--- config.mk ---
export PLATFORM = ihp-sg13g2
export DESIGN_NAME = instr_queue_flat
export DESIGN_NICKNAME = d
export VERILOG_FILES = /design/src/rtl/instr_queue_pkg.sv /design/src/rtl/instr_queue_if.sv /design/src/rtl/instr_queue.sv /design/src/flat_wrapper.sv
export SDC_FILE = /design/constraint.sdc
export NUM_CORES = 1
export LEC_CHECK = 0
export BUFFER_PORTS_ARGS = -buffer_cell sg13g2_buf_2
export CORE_MARGIN = 22
export CORE_UTILIZATION = 45
export DETAILED_ROUTE_END_ITERATION = 16
export PLACE_DENSITY = 0.76
export SYNTH_ARGS = -nofsm -noshare
export SYNTH_HDL_FRONTEND = slang
export SYNTH_SLANG_ARGS = --single-unit
export TNS_END_PERCENT = 10
--- constraint.sdc ---
create_clock -name clk -period 2.5 [get_ports clk]
set_clock_uncertainty 0.05 [all_clocks]
set_input_delay 0.5 -clock clk [delete_from_list [all_inputs] [get_ports clk]]
set_output_delay 0.5 -clock clk [all_outputs]
set_load 0.02 [all_outputs]
--- src/rtl/instr_queue_pkg.sv ---
// Shared types and constants for the fetch->decode instruction queue.
// Project-wide widths are macros so the rest of the core can override them.
`ifndef WORD_WIDTH
`define WORD_WIDTH 32
`endif
`ifndef IQ_DEPTH
`define IQ_DEPTH 4
`endif
`ifndef NOP_INSTR
`define NOP_INSTR 32'h00000000
`endif

package instr_queue_pkg;
   localparam int WORD_W   = `WORD_WIDTH;
   localparam int IQ_DEPTH = `IQ_DEPTH;
   localparam logic [WORD_W-1:0] NOP_INSTR = `NOP_INSTR;

   typedef struct packed {
      logic [WORD_W-1:0] pc;
      logic [WORD_W-1:0] instr;
   } iq_entry_t;
endpackage

--- src/rtl/instr_queue_if.sv ---
// Fetch/decode handshake bundle around the instruction queue.
// master = the fetch+decode side driving the queue, slave = the queue itself.
interface instr_queue_if
   import instr_queue_pkg::*;
#(
   parameter int DEPTH = IQ_DEPTH,
   parameter int PTR_W = $clog2(DEPTH)
);
   logic              validF;
   logic [WORD_W-1:0] pcF;
   logic [WORD_W-1:0] instrF;
   logic              stallF;
   logic              stallD;
   logic              flushD;
   logic              validD;
   logic [WORD_W-1:0] pcD;
   logic [WORD_W-1:0] instrD;
   logic [PTR_W:0]    count;

   modport master (
      output validF, pcF, instrF, stallD, flushD,
      input  stallF, validD, pcD, instrD, count
   );

   modport slave (
      input  validF, pcF, instrF, stallD, flushD,
      output stallF, validD, pcD, instrD, count
   );
endinterface

--- src/rtl/instr_queue.sv ---
// Show-ahead circular buffer between fetch and decode. stallF depends only on
// registered occupancy, so decode's stall never reaches fetch combinationally.
module instr_queue
   import instr_queue_pkg::*;
#(
   parameter int DEPTH = IQ_DEPTH,
   parameter int PTR_W = $clog2(DEPTH)
) (
   input logic           clk,
   input logic           rst,
   instr_queue_if.slave  bus
);
   localparam logic [PTR_W:0] FULL_CNT = (PTR_W+1)'(DEPTH);

   iq_entry_t        mem_q [DEPTH];
   logic [PTR_W-1:0] wr_ptr_q, wr_ptr_d;
   logic [PTR_W-1:0] rd_ptr_q, rd_ptr_d;
   logic [PTR_W:0]   count_q, count_d;
   logic             full, empty, push, pop;

   assign full  = (count_q == FULL_CNT);
   assign empty = (count_q == '0);
   assign push  = bus.validF && !full;
   assign pop   = !empty && !bus.stallD;

   always_comb begin
      wr_ptr_d = wr_ptr_q;
      rd_ptr_d = rd_ptr_q;
      count_d  = count_q;
      if (bus.flushD) begin
         wr_ptr_d = '0;
         rd_ptr_d = '0;
         count_d  = '0;
      end else begin
         if (push) wr_ptr_d = wr_ptr_q + PTR_W'(1);
         if (pop)  rd_ptr_d = rd_ptr_q + PTR_W'(1);
         case ({push, pop})
            2'b10:   count_d = count_q + (PTR_W+1)'(1);
            2'b01:   count_d = count_q - (PTR_W+1)'(1);
            default: count_d = count_q;
         endcase
      end
   end

   always_ff @(posedge clk) begin
      if (!rst) begin
         wr_ptr_q <= '0;
         rd_ptr_q <= '0;
         count_q  <= '0;
      end else begin
         wr_ptr_q <= wr_ptr_d;
         rd_ptr_q <= rd_ptr_d;
         count_q  <= count_d;
      end
   end

   // Storage needs no reset: nothing is visible until count says so.
   always_ff @(posedge clk) begin
      if (push) mem_q[wr_ptr_q] <= '{pc: bus.pcF, instr: bus.instrF};
   end

   assign bus.stallF = full;
   assign bus.validD = !empty;
   assign bus.count  = count_q;
   assign bus.pcD    = empty ? '0        : mem_q[rd_ptr_q].pc;
   assign bus.instrD = empty ? NOP_INSTR : mem_q[rd_ptr_q].instr;
endmodule

--- src/flat_wrapper.sv ---
// flat-port wrapper written by rule: the top's interface ports become plain ports
module instr_queue_flat import instr_queue_pkg::*;
#(
   parameter int DEPTH = IQ_DEPTH,
   parameter int PTR_W = $clog2(DEPTH)
)
  (clk, rst, bus_validF, bus_pcF, bus_instrF, bus_stallD, bus_flushD, bus_stallF, bus_validD, bus_pcD, bus_instrD, bus_count);
  instr_queue_if #(.DEPTH(DEPTH), .PTR_W(PTR_W)) bus_i ();
  input logic clk;
  input logic rst;
  input wire logic [$bits(bus_i.validF)-1:0] bus_validF;
  input wire logic [$bits(bus_i.pcF)-1:0] bus_pcF;
  input wire logic [$bits(bus_i.instrF)-1:0] bus_instrF;
  input wire logic [$bits(bus_i.stallD)-1:0] bus_stallD;
  input wire logic [$bits(bus_i.flushD)-1:0] bus_flushD;
  output wire logic [$bits(bus_i.stallF)-1:0] bus_stallF;
  output wire logic [$bits(bus_i.validD)-1:0] bus_validD;
  output wire logic [$bits(bus_i.pcD)-1:0] bus_pcD;
  output wire logic [$bits(bus_i.instrD)-1:0] bus_instrD;
  output wire logic [$bits(bus_i.count)-1:0] bus_count;
  assign bus_i.validF = bus_validF;
  assign bus_i.pcF = bus_pcF;
  assign bus_i.instrF = bus_instrF;
  assign bus_i.stallD = bus_stallD;
  assign bus_i.flushD = bus_flushD;
  assign bus_stallF = bus_i.stallF;
  assign bus_validD = bus_i.validD;
  assign bus_pcD = bus_i.pcD;
  assign bus_instrD = bus_i.instrD;
  assign bus_count = bus_i.count;
  instr_queue #(.DEPTH(DEPTH), .PTR_W(PTR_W)) u_core (.clk(clk), .rst(rst), .bus(bus_i));
endmodule
--- ihp-sg13g2_excerpts/config.mk ---
# Some lines of ihp-sg13g2/config.mk
# The design's config.mk overrides what is set with ?=.
export DONT_USE_CELLS += \
sg13g2_lgcp_1 \
sg13g2_sighold \
sg13g2_slgcp_1 \
sg13g2_dfrbp_2
export IO_PLACER_V ?= Metal2
export IO_PLACER_H ?= Metal3
export MIN_ROUTING_LAYER    ?= Metal2
export MAX_ROUTING_LAYER    ?= Metal5
--- ihp-sg13g2_excerpts/tech.lef ---
# Some lines of ihp-sg13g2/lef/sg13g2_tech.lef
LAYER Metal2
  TYPE ROUTING ;
  DIRECTION VERTICAL ;
  PITCH 0.48 ;
  WIDTH 0.20 ;
END Metal2
LAYER Metal3
  TYPE ROUTING ;
  DIRECTION HORIZONTAL ;
  PITCH 0.42 ;
  WIDTH 0.20 ;
END Metal3
LAYER Metal4
  TYPE ROUTING ;
  DIRECTION VERTICAL ;
  PITCH 0.48 ;
  WIDTH 0.20 ;
END Metal4
LAYER Metal5
  TYPE ROUTING ;
  DIRECTION HORIZONTAL ;
  PITCH 0.42 ;
  WIDTH 0.20 ;
END Metal5
# Some lines of ihp-sg13g2/lef/sg13g2_stdcell.lef
SITE CoreSite
  CLASS CORE ;
  SIZE 0.48 BY 3.78 ;
END CoreSite
--- ihp-sg13g2_excerpts/setRC.tcl ---
# Some lines of ihp-sg13g2/setRC.tcl
# kohm/um and pF/um, for estimates until the routed wires are extracted.
set_layer_rc -layer Metal2 -resistance 2.53519E-03 -capacitance 1.69121E-04
set_layer_rc -layer Metal3 -resistance 1.54329E-03 -capacitance 1.82832E-04
set_layer_rc -layer Metal4 -resistance 6.31424E-04 -capacitance 1.66454E-04
set_layer_rc -layer Metal5 -resistance 6.84051E-04 -capacitance 8.57431E-05
set_wire_rc -signal -resistance 2.07259E-03 -capacitance 1.73072E-04
set_wire_rc -clock -resistance 2.48603E-03 -capacitance 1.44812E-04
--- ihp-sg13g2_excerpts/cells.lib ---
/* Excerpt of the cell library that the flow read, with its values unchanged. Cells: for some kinds
   of gate, the type with the most instances after synthesis of run 1. Some cells of the worst setup
   path after synthesis of run 1 are included. Some of that path's arcs have their delay table, in
   full. Of an arc's conditions, only those that set its delay on the path are kept. Other cells,
   attributes and tables are omitted. */
/* ihp-sg13g2/lib/sg13g2_stdcell_typ_1p20V_25C.lib */
library (sg13g2_stdcell_typ_1p20V_25C) {
  delay_model : table_lookup;
  capacitive_load_unit (1,pf);
  leakage_power_unit : "1pW";
  time_unit : "1ns";
  voltage_unit : "1V";
  input_threshold_pct_fall : 50;
  input_threshold_pct_rise : 50;
  nom_temperature : 25;
  nom_voltage : 1.2;
  output_threshold_pct_fall : 50;
  output_threshold_pct_rise : 50;
  slew_lower_threshold_pct_fall : 20;
  slew_lower_threshold_pct_rise : 20;
  slew_upper_threshold_pct_fall : 80;
  slew_upper_threshold_pct_rise : 80;
  operating_conditions (sg13g2_stdcell_typ_1p20V_25C) {
    process : 1;
    temperature : 25;
    voltage : 1.2;
  }
  lu_table_template (TIMING_DELAY_7x7ds1) {
    variable_1 : input_net_transition;
    variable_2 : total_output_net_capacitance;
  }
  cell (sg13g2_dfrbpq_1) {
    area : 48.9888;
    cell_leakage_power : 510.516;
    pin (Q) {
      direction : "output";
      function : "IQ";
      timing () {
        related_pin : "CLK";
        timing_sense : non_unate;
        timing_type : rising_edge;
        cell_rise (TIMING_DELAY_7x7ds1) {
          index_1 ("0.0186, 0.0966, 0.174, 0.3294, 0.6408, 1.263, 2.5074");
          index_2 ("0.001, 0.0234, 0.039, 0.0648, 0.108, 0.18, 0.3");
          values ( \
            "0.156312, 0.221556, 0.264872, 0.336742, 0.456284, 0.655461, 0.98727", \
            "0.193883, 0.259702, 0.303134, 0.374646, 0.494267, 0.693571, 1.02603", \
            "0.219552, 0.28525, 0.328671, 0.400172, 0.519756, 0.718981, 1.05283", \
            "0.258003, 0.323679, 0.367198, 0.438686, 0.558207, 0.75734, 1.0894", \
            "0.313349, 0.378983, 0.422406, 0.494019, 0.613563, 0.812697, 1.14462", \
            "0.389671, 0.455303, 0.498808, 0.570266, 0.689911, 0.889149, 1.22102", \
            "0.492522, 0.55849, 0.601935, 0.673454, 0.793027, 0.992345, 1.32417" \
          );
        }
      }
    }
    pin (CLK) {
      direction : "input";
      capacitance : 0.00276968;
    }
    pin (D) {
      direction : "input";
      capacitance : 0.00141962;
    }
    pin (RESET_B) {
      direction : "input";
      capacitance : 0.00508666;
    }
    ff (IQ,IQN) {
      clear : "RESET_B'";
      clocked_on : "CLK";
      next_state : "D";
    }
  }
  cell (sg13g2_mux2_1) {
    area : 18.144;
    cell_leakage_power : 246.339;
    pin (X) {
      direction : "output";
      function : "(!S*A0)+(S*A1)";
    }
    pin (A0) {
      direction : "input";
      capacitance : 0.00278055;
    }
    pin (A1) {
      direction : "input";
      capacitance : 0.00288461;
    }
    pin (S) {
      direction : "input";
      capacitance : 0.00505031;
    }
  }
  cell (sg13g2_mux4_1) {
    area : 38.1024;
    pin (X) {
      direction : "output";
      function : "(A0*(!S0*!S1))+(A1*(S0*!S1))+(A2*(!S0*S1))+(A3*(S0*S1))";
      timing () {
        related_pin : "S0";
        timing_sense : positive_unate;
        timing_type : combinational;
        when : "(!A2 * A3 * S1)";
        cell_rise (TIMING_DELAY_7x7ds1) {
          index_1 ("0.0186, 0.0966, 0.174, 0.3294, 0.6408, 1.263, 2.5074");
          index_2 ("0.001, 0.0234, 0.039, 0.0648, 0.108, 0.18, 0.3");
          values ( \
            "0.120473, 0.201212, 0.245938, 0.31833, 0.438591, 0.638412, 0.971346", \
            "0.158619, 0.239544, 0.284612, 0.357111, 0.477384, 0.677227, 1.01079", \
            "0.187564, 0.270084, 0.315357, 0.387927, 0.508186, 0.708321, 1.04138", \
            "0.230923, 0.317411, 0.362997, 0.435976, 0.556406, 0.756398, 1.08933", \
            "0.294302, 0.388551, 0.435374, 0.508506, 0.629241, 0.828878, 1.16201", \
            "0.379656, 0.490892, 0.539744, 0.613962, 0.734719, 0.93428, 1.26718", \
            "0.489721, 0.62756, 0.683652, 0.761491, 0.883191, 1.08307, 1.41562" \
          );
        }
      }
    }
    pin (A0) {
      direction : "input";
      capacitance : 0.0027824;
    }
    pin (A1) {
      direction : "input";
      capacitance : 0.00275974;
    }
    pin (A2) {
      direction : "input";
      capacitance : 0.00278105;
    }
    pin (A3) {
      direction : "input";
      capacitance : 0.00284281;
    }
    pin (S0) {
      direction : "input";
      capacitance : 0.00824878;
    }
    pin (S1) {
      direction : "input";
      capacitance : 0.00501805;
    }
  }
  cell (sg13g2_nor2b_1) {
    area : 9.072;
    cell_leakage_power : 130.258;
    pin (Y) {
      direction : "output";
      function : "!(A+!B_N)";
      timing () {
        related_pin : "B_N";
        timing_sense : positive_unate;
        timing_type : combinational;
        cell_rise (TIMING_DELAY_7x7ds1) {
          index_1 ("0.0186, 0.0966, 0.174, 0.3294, 0.6408, 1.263, 2.5074");
          index_2 ("0.001, 0.0234, 0.039, 0.0648, 0.108, 0.18, 0.3");
          values ( \
            "0.0718906, 0.203199, 0.292994, 0.441362, 0.689935, 1.10338, 1.79305", \
            "0.105429, 0.236985, 0.327056, 0.475574, 0.724119, 1.13847, 1.82787", \
            "0.126989, 0.258726, 0.348764, 0.49739, 0.746092, 1.15988, 1.85035", \
            "0.15766, 0.290193, 0.380441, 0.529099, 0.777586, 1.19165, 1.88131", \
            "0.199678, 0.335331, 0.425212, 0.574097, 0.822785, 1.23694, 1.92687", \
            "0.257633, 0.399417, 0.489182, 0.638048, 0.887326, 1.3009, 1.99071", \
            "0.33249, 0.488753, 0.578974, 0.728364, 0.977157, 1.39116, 2.08124" \
          );
        }
      }
    }
    pin (A) {
      direction : "input";
      capacitance : 0.00292348;
    }
    pin (B_N) {
      direction : "input";
      capacitance : 0.00226593;
    }
  }
}
-- Yosys cells after proc, flatten, opt, wreduce, memory -nomap -nowiden
Memories as Yosys holds them, arrays and structs flattened. A register that Yosys moved wholly into a read port is not among the register bits.
Index checks and enable logic that the tools add are counted.
- flip-flop bits (word level): 7
- memory bits (writable): 256
- input port bits: 69
- output and inout bits: 69
- word-level logic and storage cells: 27
- memories kept: 1
- memory list (memory ; words ; width ; rd ports ; clocked after Yosys merged registers in ; write ports ; line ; source):
    u_core.mem_q ; 4 ; 64 ; 1 ; 1 ; 1 ; instr_queue.sv:15 ; iq_entry_t mem_q [DEPTH];
- $add $sub $neg: 4
- eq/ne operators: 3
- muxes and demuxes: 7
- bitwise logic cells: 1
- reductions and logical operators: 8
- operators by type and width (kind ; number):
    $mux W32 ; 2
    $pmux W3 S2 ; 1
    $add A2 B1 Y2 const B ; 2
    $mux W2 ; 2
    $add A3 B1 Y3 const B ; 1
    $eq A3 B3 Y1 const B ; 1
    $logic_not A1 Y1 ; 3
    $logic_not A3 Y1 ; 1
    $sub A3 B1 Y3 const B ; 1
    $eq A2 B1 Y1 const B ; 1
    $eq A2 B2 Y1 const B ; 1
    $logic_and A1 B1 Y1 ; 2
    $mux W1 ; 2
    $reduce_bool A2 Y1 ; 1
    $reduce_or A2 Y1 ; 1
    $not A1 Y1 ; 1

-- Longest topological paths before layout
Gate-level depths: netlist of run 1.
- depth in word-level cells: 5
- gate-level depth with buffers: 7
- mapped depth without buffers: 4

-- Least setup slack after synthesis of run 1
No wires, ideal clock.
- path kind: register -> output
- start point: register (tool-made name)
- end point: output port bus_instrD[10]
- arrival: 823 ps
- path slack: 1127 ps
- stages on the path, launching flop included: 5
- path through: dfrbpq_1 > buf_4 > buf_4 > mux4_1 > nor2b_1
- RTL lines (item ; line ; source):
    end, declared ; flat_wrapper.sv:19 ; output wire logic [$bits(bus_i.instrD)-1:0] bus_instrD;

-- Final worst setup path of run 1
- start point: register u_core.count_q[2], in the netlist u_core.bus.count[2]
- end point: output port bus_instrD[20]
- cells in the longest elaborated chain, start to end: 2
- ends and longest elaborated chain (item ; line ; source):
    start, declared ; instr_queue.sv:18 ; logic [PTR_W:0] count_q, count_d;
    start signal, assigned ; instr_queue.sv:53 ; count_q <= count_d;
    $logic_not A3 Y1 ; instr_queue.sv:22 ; assign empty = (count_q == '0);
    $mux W32 ; instr_queue.sv:66 ; assign bus.instrD = empty ? NOP_INSTR : mem_q[rd_ptr_q].instr;
No other way between the ends.

-- The excerpt's cells in the synthesized netlist of run 1
- instances and area (cell ; number ; total area (um^2)):
    dfrbpq_1 ; 265 ; 12982.0
    mux2_1 ; 248 ; 4499.7
    nor2b_1 ; 65 ; 589.7
    mux4_1 ; 64 ; 2438.6
    other types (27) ; 114 ; 2093.8
    total ; 756 ; 22603.8

-- Cell delays on the worst setup path before layout of run 1
No wires, ideal clock.
- path kind: register -> output
- launch clock arrival: 0.0000 ns
- arcs (cell ; arc ; edge in and out ; input transition (ns) ; load capacitance (pF) ; arc delay (ns)):
    dfrbpq_1 ; CLK->Q ; rise->rise ; 0.0000 ; 0.0039 ; 0.1557
    buf_4 ; A->X ; rise->rise ; 0.0281 ; 0.0625 ; 0.1262
    buf_4 ; A->X ; rise->rise ; 0.0776 ; 0.0983 ; 0.1822
    mux4_1 ; S0->X ; rise->rise ; 0.1120 ; 0.0023 ; 0.1691
    nor2b_1 ; B_N->Y ; rise->rise ; 0.0334 ; 0.0200 ; 0.1897
- arrival: 0.8229 ns
- data required time: 1.9500 ns
- path slack: 1.1271 ns

==> metrics.csv, run 1 <==
stage;metric;value;unit
sta;hold_ws;0.264;ns
worst_setup_path;RR Startpoint;u_core.bus.count[0];
die;# IOs;138;
sta;Final Setup Violations;0;
grt;GR Util Metal4;0;%
placed_design;Final Wtd Congestion;0.525;
yosys;Synth cell types;31;
yosys;Mean Syn Cell Area;29.9;µm²
run_status;status;complete, no violations;
pwr;sw frac;15.5;%
job;Max-Cap Viols;0;
die;die area;0.0719;mm²
worst_setup_path;CP startpoint kind;flop;
placed_design;hpwl dp;28400;µm
placed_design;# port buffers;137;
yosys;Yosys reg bits;265;
placed_design;dpl cells;1191;
die;cell row count;59;
yosys;most numerous cell in the Yosys netlist;dfrbpq_1;
die;DIE WIDTH;268;µm
grt;largest net degree at the start of global routing;9;
sta;setup slack after layout;0.376;ns
sta;max-fanout violation count;0;
clocking;post-CTS setup buffers;0;
grt;vias in the first global route;7780;
route;initial DRC count;233;
route;detailed-router iteration count before antenna repair;4;
clocking;CTS clk-pin slew, worst paths;0.03;ns
finish;post-route cell area;0.0272;mm²
sta;setup TNS;0;ns
sta;worst slew pin tran;0.419;ns
yosys;cells after synthesis;756;
clocking;clock tree sinks;265;
yosys;Top FF cell, synth;dfrbpq_1;
min_path;worst hold start;u_core.mem_q[0][57];
clocking;post_cts resized;0;
yosys;mapped cell area;0.0226;mm²
pwr;Peak supply drop;5.68;mV
route;vias per inst;5.46;
pwr;switching power;1.81;mW
pwr;Tot Pwr;11.6;mW
yosys;share of the synthesized area in the top cell type;57.4;%
yosys;Synth area leaders;dfrbpq_1, mux2_1, mux4_1;
clocking;H-tree depth;3;
pwr;Pint;9.82;mW
worst_setup_path;CP startpoint;u_core.bus.count[2];
finish;Final #Nets;1305;
worst_setup_path;Critical Path RT;1.95;ns
grt;Top Usage Layer GRT;Metal2;
route;ANT nets after route;0;
pwr;clock power share;33.7;%
finish;Ant. Diodes;0;
clocking;Clk Latency, worst-skew pair;0.30;ns
worst_setup_path;classification of the worst setup path;reg2out;
die;die height;268;µm
route;final WL;36900;µm
grt;GR Util Metal3;10.8;%
grt;global-route wire length before repair;56400;µm
finish;Final Core Density;54.4;%
finish;area delta synth->final;20.2;%
sta;Tcrit/Tclk final;85.0;%
finish;fin cells;1242;
yosys;post-synthesis sequential area ratio;57.4;%
route;vias;6782;
yosys;yosys warns;1;
pwr;pwr dens;428;mW/mm²
sta;Slew headroom;83.3;%
worst_setup_path;CP Max Fanout;8;
clocking;CTS root buffer;buf_8;
yosys;synth cell count leaders;dfrbpq_1, mux2_1, nor2b_1;
worst_setup_path;WP data arrival;1.57;ns
clocking;CTS Buf Count;43;
placed_design;Placed Area;0.0251;mm²
grt;total grt overflow;0;
pwr;Reg power frac;58.8;%
grt;overall fraction of global-route tracks in use;6.75;%
grt;initial antenna violation count;0;
sta;post-route minimum period;2.12;ns
sta;Final Max Slew Viols;0;
die;Tapcell Cnt;0;
die;CORE AREA;0.0499;mm²
yosys;Yosys top cell by area;dfrbpq_1;
sta;f_max;0.471;GHz
finish;share of post-route cells with drive strength above 1;18.0;%
clocking;hold_buf cts;0;
pwr;Pleak;1620;nW
route;Routed WL per cell;29.7;µm
clocking;Max Root-Sink Buffers;3;
grt;global routing usage on Metal2;16.8;%
clocking;CTS tree;done;
placed_design;Place WS;0.593;ns
sta;RSZ-0062 raised after global routing;no;
die;initial core utilization;45.3;%
pwr;Comb pwr share;7.5;%
min_path;Hold Path Class;reg2reg;
worst_setup_path;CP endpoint kind;output pin;
sta;Final Hold Viols;0;
route;DRC Markers;0;
critical path, stage by stage, from the launching register on:
cell and delay, ns:
dfrbpq_1 0.24, nor3_2 0.38, buf_1 0.27, buf_1 0.20, nor2b_1 0.07, buf_2 0.10
power groups by stage:
stage | Combinational (mW) | Clock, mW | Sequential [mW]
floorplan | 0.735 | 0 | 6.78
global placement | 0.852 | 0 | 6.87
detailed placement | 0.871 | 0 | 6.89
CTS | 0.881 | 3.96 | 6.85
global route | 0.951 | 4.11 | 6.90
finish | 0.875 | 3.91 | 6.84
final cells by class:
cell class | instances | area (µm²)
inverters | 6 | 38.1
fillers | 2531 | 22700
tie cells | 265 | 1920
repair buffers | 226 | 1980
clock buffers | 50 | 2070
multi-input cells | 429 | 8150
clock inverters | 1 | 5.44
flip-flops and latches | 265 | 13000
layout by cell type (no fill, tap or decap), drive strengths merged:
| cell type | Yosys | layout |
|---|---|---|
| dfrbpq | 265 | 265 |
| mux2 | 256 | 256 |
| a21oi | 8 | 8 |
| or4 | 1 | 1 |
| inv | 6 | 7 |
| nand4 | 1 | 1 |
| nor3 | 4 | 4 |
| tiehi | 1 | 265 |
| nand2 | 3 | 3 |
| nor4 | 2 | 2 |
| buf | 55 | 276 |
| nand2b | 3 | 3 |
| o21ai | 4 | 4 |
| xnor2 | 3 | 3 |
| mux4 | 64 | 64 |
| and2 | 1 | 1 |
| nand3 | 4 | 4 |
| nor2b | 65 | 65 |
| or2 | 1 | 1 |
| nor2 | 8 | 8 |
| or3 | 1 | 1 |
layer usage:
layer / wire (µm) / vias to the layer above
Metal1: - / 3754
Metal2: 20300 / 3002
Metal3: 16400 / 26
Metal4: 216 / 0
Metal5: 0 / -
state kept, by name, summed over array words and instances, names as in the netlist, named ones only:
register and flops:
u_core.wr_ptr_q 2, u_core.bus.count 3, u_core.mem_q 256, u_core.rd_ptr_q 2
final timing paths:
check        cells past startpoint                   to  slack, ns
max reg2reg                      7  u_core.mem_q[2][27]       0.78
min                              1  u_core.mem_q[0][57]       0.26
min reg2reg                      1  u_core.mem_q[0][57]       0.26
max                              5       bus_instrD[20]       0.38
logic make-up after synthesis:
logic type | synth area share [%]
AND/OR/NAND/NOR | 3.95
AO/OA/AOI/OAI | 0.530
buffers and inverters | 6.46
XOR/XNOR | 0.193
multiplexers | 31.4
other | 0.0321
flip-flops | 57.4
No activity file was read; power rests on OpenSTA's default activity.
==> run 2: changes to the inputs <==
ABC_AREA = 1   (was not set)
PLACE_DENSITY = 0.75   (was 0.76)
clock period = 2.18 ns   (was 2.5 ns; I/O delays follow)
==> run 2 against run 1 <==
- global-route usage rose by 1.2 points
- clock-buffer cell count unchanged
- final cell count rose by 59%
- largest power group unchanged
- register-to-register slack got worse by 0.32 ns
- combinational power increased by 17%
- die area grew 3.1%
- highest routed layer unchanged
- synthesized cell count rose by 92%
- critical endpoint is now bus_instrD[0]
- non-clock buffer count rose by 84
- clock power up 15%
- critical path depth is 3 higher
==> metrics.csv, run 2 <==
stage;metric;value;unit
die;Tapcell Cnt;0;
finish;Final #Nets;2033;
placed_design;Place WS;0.330;ns
route;Metal4 routed WL;658;µm
route;final WL;44700;µm
clocking;clock tree sinks;265;
worst_setup_path;classification of the worst setup path;reg2out;
worst_setup_path;CP startpoint kind;flop;
sta;RSZ-0062 raised after global routing;no;
clocking;Clk Latency, worst-skew pair;0.30;ns
route;vias;10616;
finish;Largest Register;u_core.mem_q;
worst_setup_path;Critical Path RT;1.69;ns
finish;commonest non-fill, non-tap cells in the layout;dfrbpq_1, tiehi, o21ai_1, nand2_1, a21oi_1;
yosys;post-synthesis sequential area ratio;55.4;%
yosys;most numerous cell in the Yosys netlist;dfrbpq_1;
finish;share of post-route cells with drive strength above 1;11.3;%
grt;overall fraction of global-route tracks in use;7.93;%
yosys;Synth cell types;20;
yosys;yosys warns;1;
grt;initial antenna violation count;0;
die;cell row count;60;
clocking;CTS tree;done;
clocking;H-tree depth;3;
clocking;CTS root buffer;buf_8;
sta;max-fanout violation count;0;
route;routed wl Metal3;19000;µm
sta;post-route minimum period;1.96;ns
finish;area delta synth->final;21.2;%
die;CORE AREA;0.0517;mm²
finish;FILL cells;2910;
sta;Tcrit/Tclk final;90.0;%
grt;vias in the first global route;11060;
pwr;Pleak;1610;nW
placed_design;hpwl dp;35000;µm
worst_setup_path;WP data arrival;1.48;ns
yosys;Yosys top cell by area;dfrbpq_1;
yosys;Synth area leaders;dfrbpq_1, o21ai_1, a21oi_1;
min_path;Hold Path Class;reg2reg;
finish;max FFs per register;256;
route;wl on Metal2;25000;µm
pwr;Tot Pwr;13.2;mW
sta;f_max;0.510;GHz
worst_setup_path;CP Max Fanout;8;
route;ANT nets after route;0;
clocking;Max Root-Sink Buffers;3;
clocking;CTS Buf Count;43;
route;uppermost layer routed;Metal4;
sta;setup slack after layout;0.218;ns
sta;Final Hold Viols;0;
job;Max-Cap Viols;0;
die;die height;272;µm
yosys;Mean Syn Cell Area;16.1;µm²
placed_design;# port buffers;137;
sta;Final Setup Violations;0;
die;initial core utilization;45.3;%
grt;global-route wire length before repair;70700;µm
run_status;status;complete, no violations;
worst_setup_path;CP endpoint kind;output pin;
yosys;share of the synthesized area in the top cell type;55.4;%
sta;Slew headroom;81.3;%
route;initial DRC count;508;
finish;Ant. Diodes;0;
yosys;synth cell count leaders;dfrbpq_1, o21ai_1, nand2_1;
clocking;post-CTS setup buffers;0;
grt;largest net degree at the start of global routing;9;
yosys;Yosys reg bits;265;
clocking;hold_buf cts;0;
yosys;cells after synthesis;1452;
route;Routed WL per cell;22.7;µm
die;# IOs;138;
sta;Final Max Slew Viols;0;
finish;area of the multi-input gates;0.00804;mm²
pwr;pwr dens;464;mW/mm²
clocking;CTS clk-pin slew, worst paths;0.02;ns
route;vias per inst;5.39;
sta;hold_ws;0.235;ns
grt;total grt overflow;0;
die;die area;0.0741;mm²
yosys;mapped cell area;0.0234;mm²
finish;Final Core Density;54.9;%
die;DIE WIDTH;272;µm
placed_design;Final Wtd Congestion;0.510;
sta;worst slew pin tran;0.470;ns
sta;setup TNS;0;ns
pwr;Peak supply drop;11.7;mV
route;detailed-router iteration count before antenna repair;4;
route;DRC Markers;0;
finish;register cell area after layout;0.0130;mm²
yosys;Top FF cell, synth;dfrbpq_1;
run 2: cell type report:
type	count	share of cell area (%)
Clock inverter	1	0.0192
Tie cell	265	6.77
Clock buffer	50	7.29
Multi-Input combinational cell	938	28.3
Sequential cell	265	45.7
Inverter	141	2.73
Timing Repair Buffer	310	9.19
run 2: final timing paths:
kind                                           from  cells after the start  slack (ns)             endpoint
worst min register to register  u_core.mem_q[2][14]                      2        0.24  u_core.mem_q[2][14]
worst max register to register  u_core.bus.count[0]                      9        0.46  u_core.mem_q[0][58]
worst min-delay path            u_core.mem_q[2][14]                      2        0.24  u_core.mem_q[2][14]
worst max-delay path                           flop                      8        0.22        bus_instrD[0]
run 2: what timing repair did:
action,in CTS,in global routing
hold endpoints to repair,0,0
setup endpoints to repair,0,10
gates resized for setup,0,4
run 2: per-layer routing:
| metal | track usage, % | vias up |
|---|---|---|
| Metal1 | - | 5709 |
| Metal2 | 20.0 | 4763 |
| Metal3 | 12.5 | 144 |
| Metal4 | 0 | 0 |
| Metal5 | 0 | - |
run 2: kinds of logic after synthesis:
kind of cell / Yosys count / share of synthesized area (%)
AOI/OAI and AO/OA: 455 / 17.6
xor gates and xnor gates: 1 / 0.0619
buffers and inverters: 248 / 10.3
DFF: 265 / 55.4
other: 1 / 0.0310
and+or+nand+nor: 482 / 16.6
run 2: metrics by stage:
step           cell area [µm²]  std cells
6_report                 28400       1970
5_1_grt                  28400       1970
4_1_cts                  28400       1970
3_5_place_dp             26300       1919
3_3_place_gp             26300       1919
2_1_floorplan            25400       1716
run 2: where the power goes:
group | internal [mW] | total, mW | switching, mW
Combinational | 0.448 | 1.02 | 0.572
Sequential | 7.46 | 7.68 | 0.218
Clock | 3.02 | 4.49 | 1.47
Total | 10.9 | 13.2 | 2.26
run 2: critical path, cell delays in order, from the launching register on:
cell	delay, ns
dfrbpq_1	0.21
inv_1	0.13
buf_8	0.13
buf_1	0.16
buf_1	0.20
a21oi_1	0.10
o21ai_1	0.06
a21oi_1	0.08
buf_2	0.11
==> run 3: changes to the inputs <==
REMOVE_ABC_BUFFERS = 1   (was not set)
SETUP_SLACK_MARGIN = 0.2   (was not set)
==> run 3 against run 2 <==
- sequential share of layout area fell by 0.44 points
- clock-buffer cell count unchanged
- register-to-register slack better by 0.07 ns
- global-route usage barely moved
- core utilization is 0.55 points higher
- hold slack about the same
- first-iteration DRC count grew 5.5%
- maximum frequency increased by 3.2%
- design area grew 1.0%
- sequential power barely moved
- worst setup slack improved by 0.061 ns
- critical endpoint is now bus_instrD[17]
- largest power group unchanged
- highest routed layer unchanged
==> metrics.csv, run 3 (synthesis results as in run 2) <==
stage;metric;value;unit
pwr;Comb pwr share;7.8;%
worst_setup_path;classification of the worst setup path;reg2out;
finish;Ant. Diodes;0;
grt;initial antenna violation count;0;
die;die area;0.0741;mm²
sta;max-fanout violation count;0;
pwr;Reg power frac;58.1;%
route;ANT nets after route;0;
clocking;CTS tree;done;
grt;overall fraction of global-route tracks in use;7.96;%
route;vias;10706;
pwr;sw frac;17.2;%
route;initial DRC count;536;
finish;area delta synth->final;22.4;%
route;DRC Markers;0;
finish;Final #Nets;2049;
clocking;H-tree depth;3;
sta;Final Hold Viols;0;
clocking;Clk Latency, worst-skew pair;0.30;ns
grt;vias in the first global route;10860;
die;cell row count;60;
placed_design;hpwl dp;34600;µm
placed_design;# port buffers;137;
placed_design;Placed Area;0.0266;mm²
clocking;CTS Buf Count;43;
sta;Final Setup Violations;0;
pwr;Pint;10.9;mW
clocking;CTS root buffer;buf_8;
finish;commonest non-fill, non-tap cell in the layout;tiehi;
route;detailed-router iteration count before antenna repair;4;
sta;Tcrit/Tclk final;87.2;%
sta;hold_ws;0.235;ns
finish;commonest non-fill, non-tap cells in the layout;tiehi, dfrbpq_1, o21ai_1, nand2_1, a21oi_1;
worst_setup_path;CP endpoint kind;output pin;
clocking;CTS clk-pin slew, worst paths;0.03;ns
grt;global-route wire length before repair;70600;µm
finish;max FFs per register;256;
pwr;pwr dens;460;mW/mm²
grt;largest net degree at the start of global routing;9;
pwr;Pleak;1610;nW
sta;Final Max Slew Viols;0;
worst_setup_path;WP data arrival;1.42;ns
finish;Largest Register;u_core.mem_q;
placed_design;Final Wtd Congestion;0.520;
die;die height;272;µm
die;CORE AREA;0.0517;mm²
grt;total grt overflow;0;
job;Max-Cap Viols;0;
worst_setup_path;Critical Path RT;1.69;ns
worst_setup_path;CP Max Fanout;8;
pwr;clock power share;34.1;%
min_path;Hold Path Class;reg2reg;
finish;FILL cells;2856;
sta;RSZ-0062 raised after global routing;yes;
pwr;switching power;2.27;mW
route;vias per inst;5.39;
run_status;status;complete, no violations;
die;DIE WIDTH;272;µm
finish;post-route cell area;0.0287;mm²
sta;Slew headroom;80.2;%
route;Routed WL per cell;22.7;µm
worst_setup_path;Worst R2R Setup Slack;0.53;ns
clocking;clock tree sinks;265;
die;# IOs;138;
route;final WL;45200;µm
clocking;hold_buf cts;0;
sta;worst slew pin tran;0.498;ns
pwr;Peak supply drop;9.71;mV
worst_setup_path;CP startpoint kind;flop;
die;Tapcell Cnt;0;
die;initial core utilization;45.3;%
clocking;Max Root-Sink Buffers;3;
sta;f_max;0.526;GHz
sta;post-route minimum period;1.90;ns
finish;share of post-route cells with drive strength above 1;12.4;%
## run 3: final cells by class
cell class	instances	area (µm²)	area share [%]
multi-input combinational	938	8050	28.1
timing repair buffer	326	2880	10.0
clock buffer	50	2070	7.22
clock inverter	1	5.44	0.0190
sequential	265	13000	45.2
tie	265	1920	6.70
inverter	141	775	2.70
## run 3: path summary, 6_finish.rpt
path	depth (start not counted)	endpoint	from
max reg2reg	10	u_core.mem_q[3][48]	u_core.bus.count[0]
min reg2reg	2	u_core.mem_q[1][54]	u_core.mem_q[1][54]
max	7	bus_instrD[17]	u_core.bus.count[0]
min	2	u_core.mem_q[1][54]	u_core.mem_q[1][54]
## run 3: what timing repair did
action,CTS,global route
pin swaps,0,0
cloned,0,0
setup endpoints to repair,39,55
gates resized for setup,7,11
endpoints found under the hold margin,0,0
setup buffers,0,1
## run 3: power by group through the flow
| stage | registers (mW) | clock network (mW) | logic [mW] |
|---|---|---|---|
| after floorplan | 7.65 | 0 | 0.732 |
| after global placement | 7.71 | 0 | 0.966 |
| after detailed placement | 7.72 | 0 | 1.00 |
| after CTS | 7.68 | 4.55 | 1.02 |
| after global routing | 7.72 | 4.73 | 1.16 |
| final | 7.68 | 4.51 | 1.03 |
## run 3: through the flow
step | TNS (ns) | util, % | power (mW) | instances | setup slack, ns
finish | 0 | 55.5 | 13.2 | 1986 | 0.278
global route | 0 | 55.5 | 13.6 | 1986 | 0.151
CTS | 0 | 55.4 | 13.3 | 1985 | 0.222
detailed placement | 0 | 51.4 | 8.73 | 1934 | 0.389
global placement | 0 | 51.4 | 8.67 | 1934 | 0.464
floorplan | -271.87 | - | 8.39 | 1609 | -1.52
## run 3: per-layer routing
metal | vias to the layer above | global-route usage [%] | wire length [µm]
Metal2 | 4780 | 20.4 | 25000
Metal1 | 5748 | - | -
Metal3 | 178 | 12.3 | 19200
Metal5 | - | 0 | 0
Metal4 | 0 | 0.0295 | 961
## run 3: worst max-delay path: stages, from the launching register on
cell and delay [ns]:
dfrbpq_1 0.24, nor2_2 0.13, nand2_2 0.08, inv_1 0.07, buf_2 0.18, buf_1 0.21
a21oi_1 0.08, buf_2 0.11
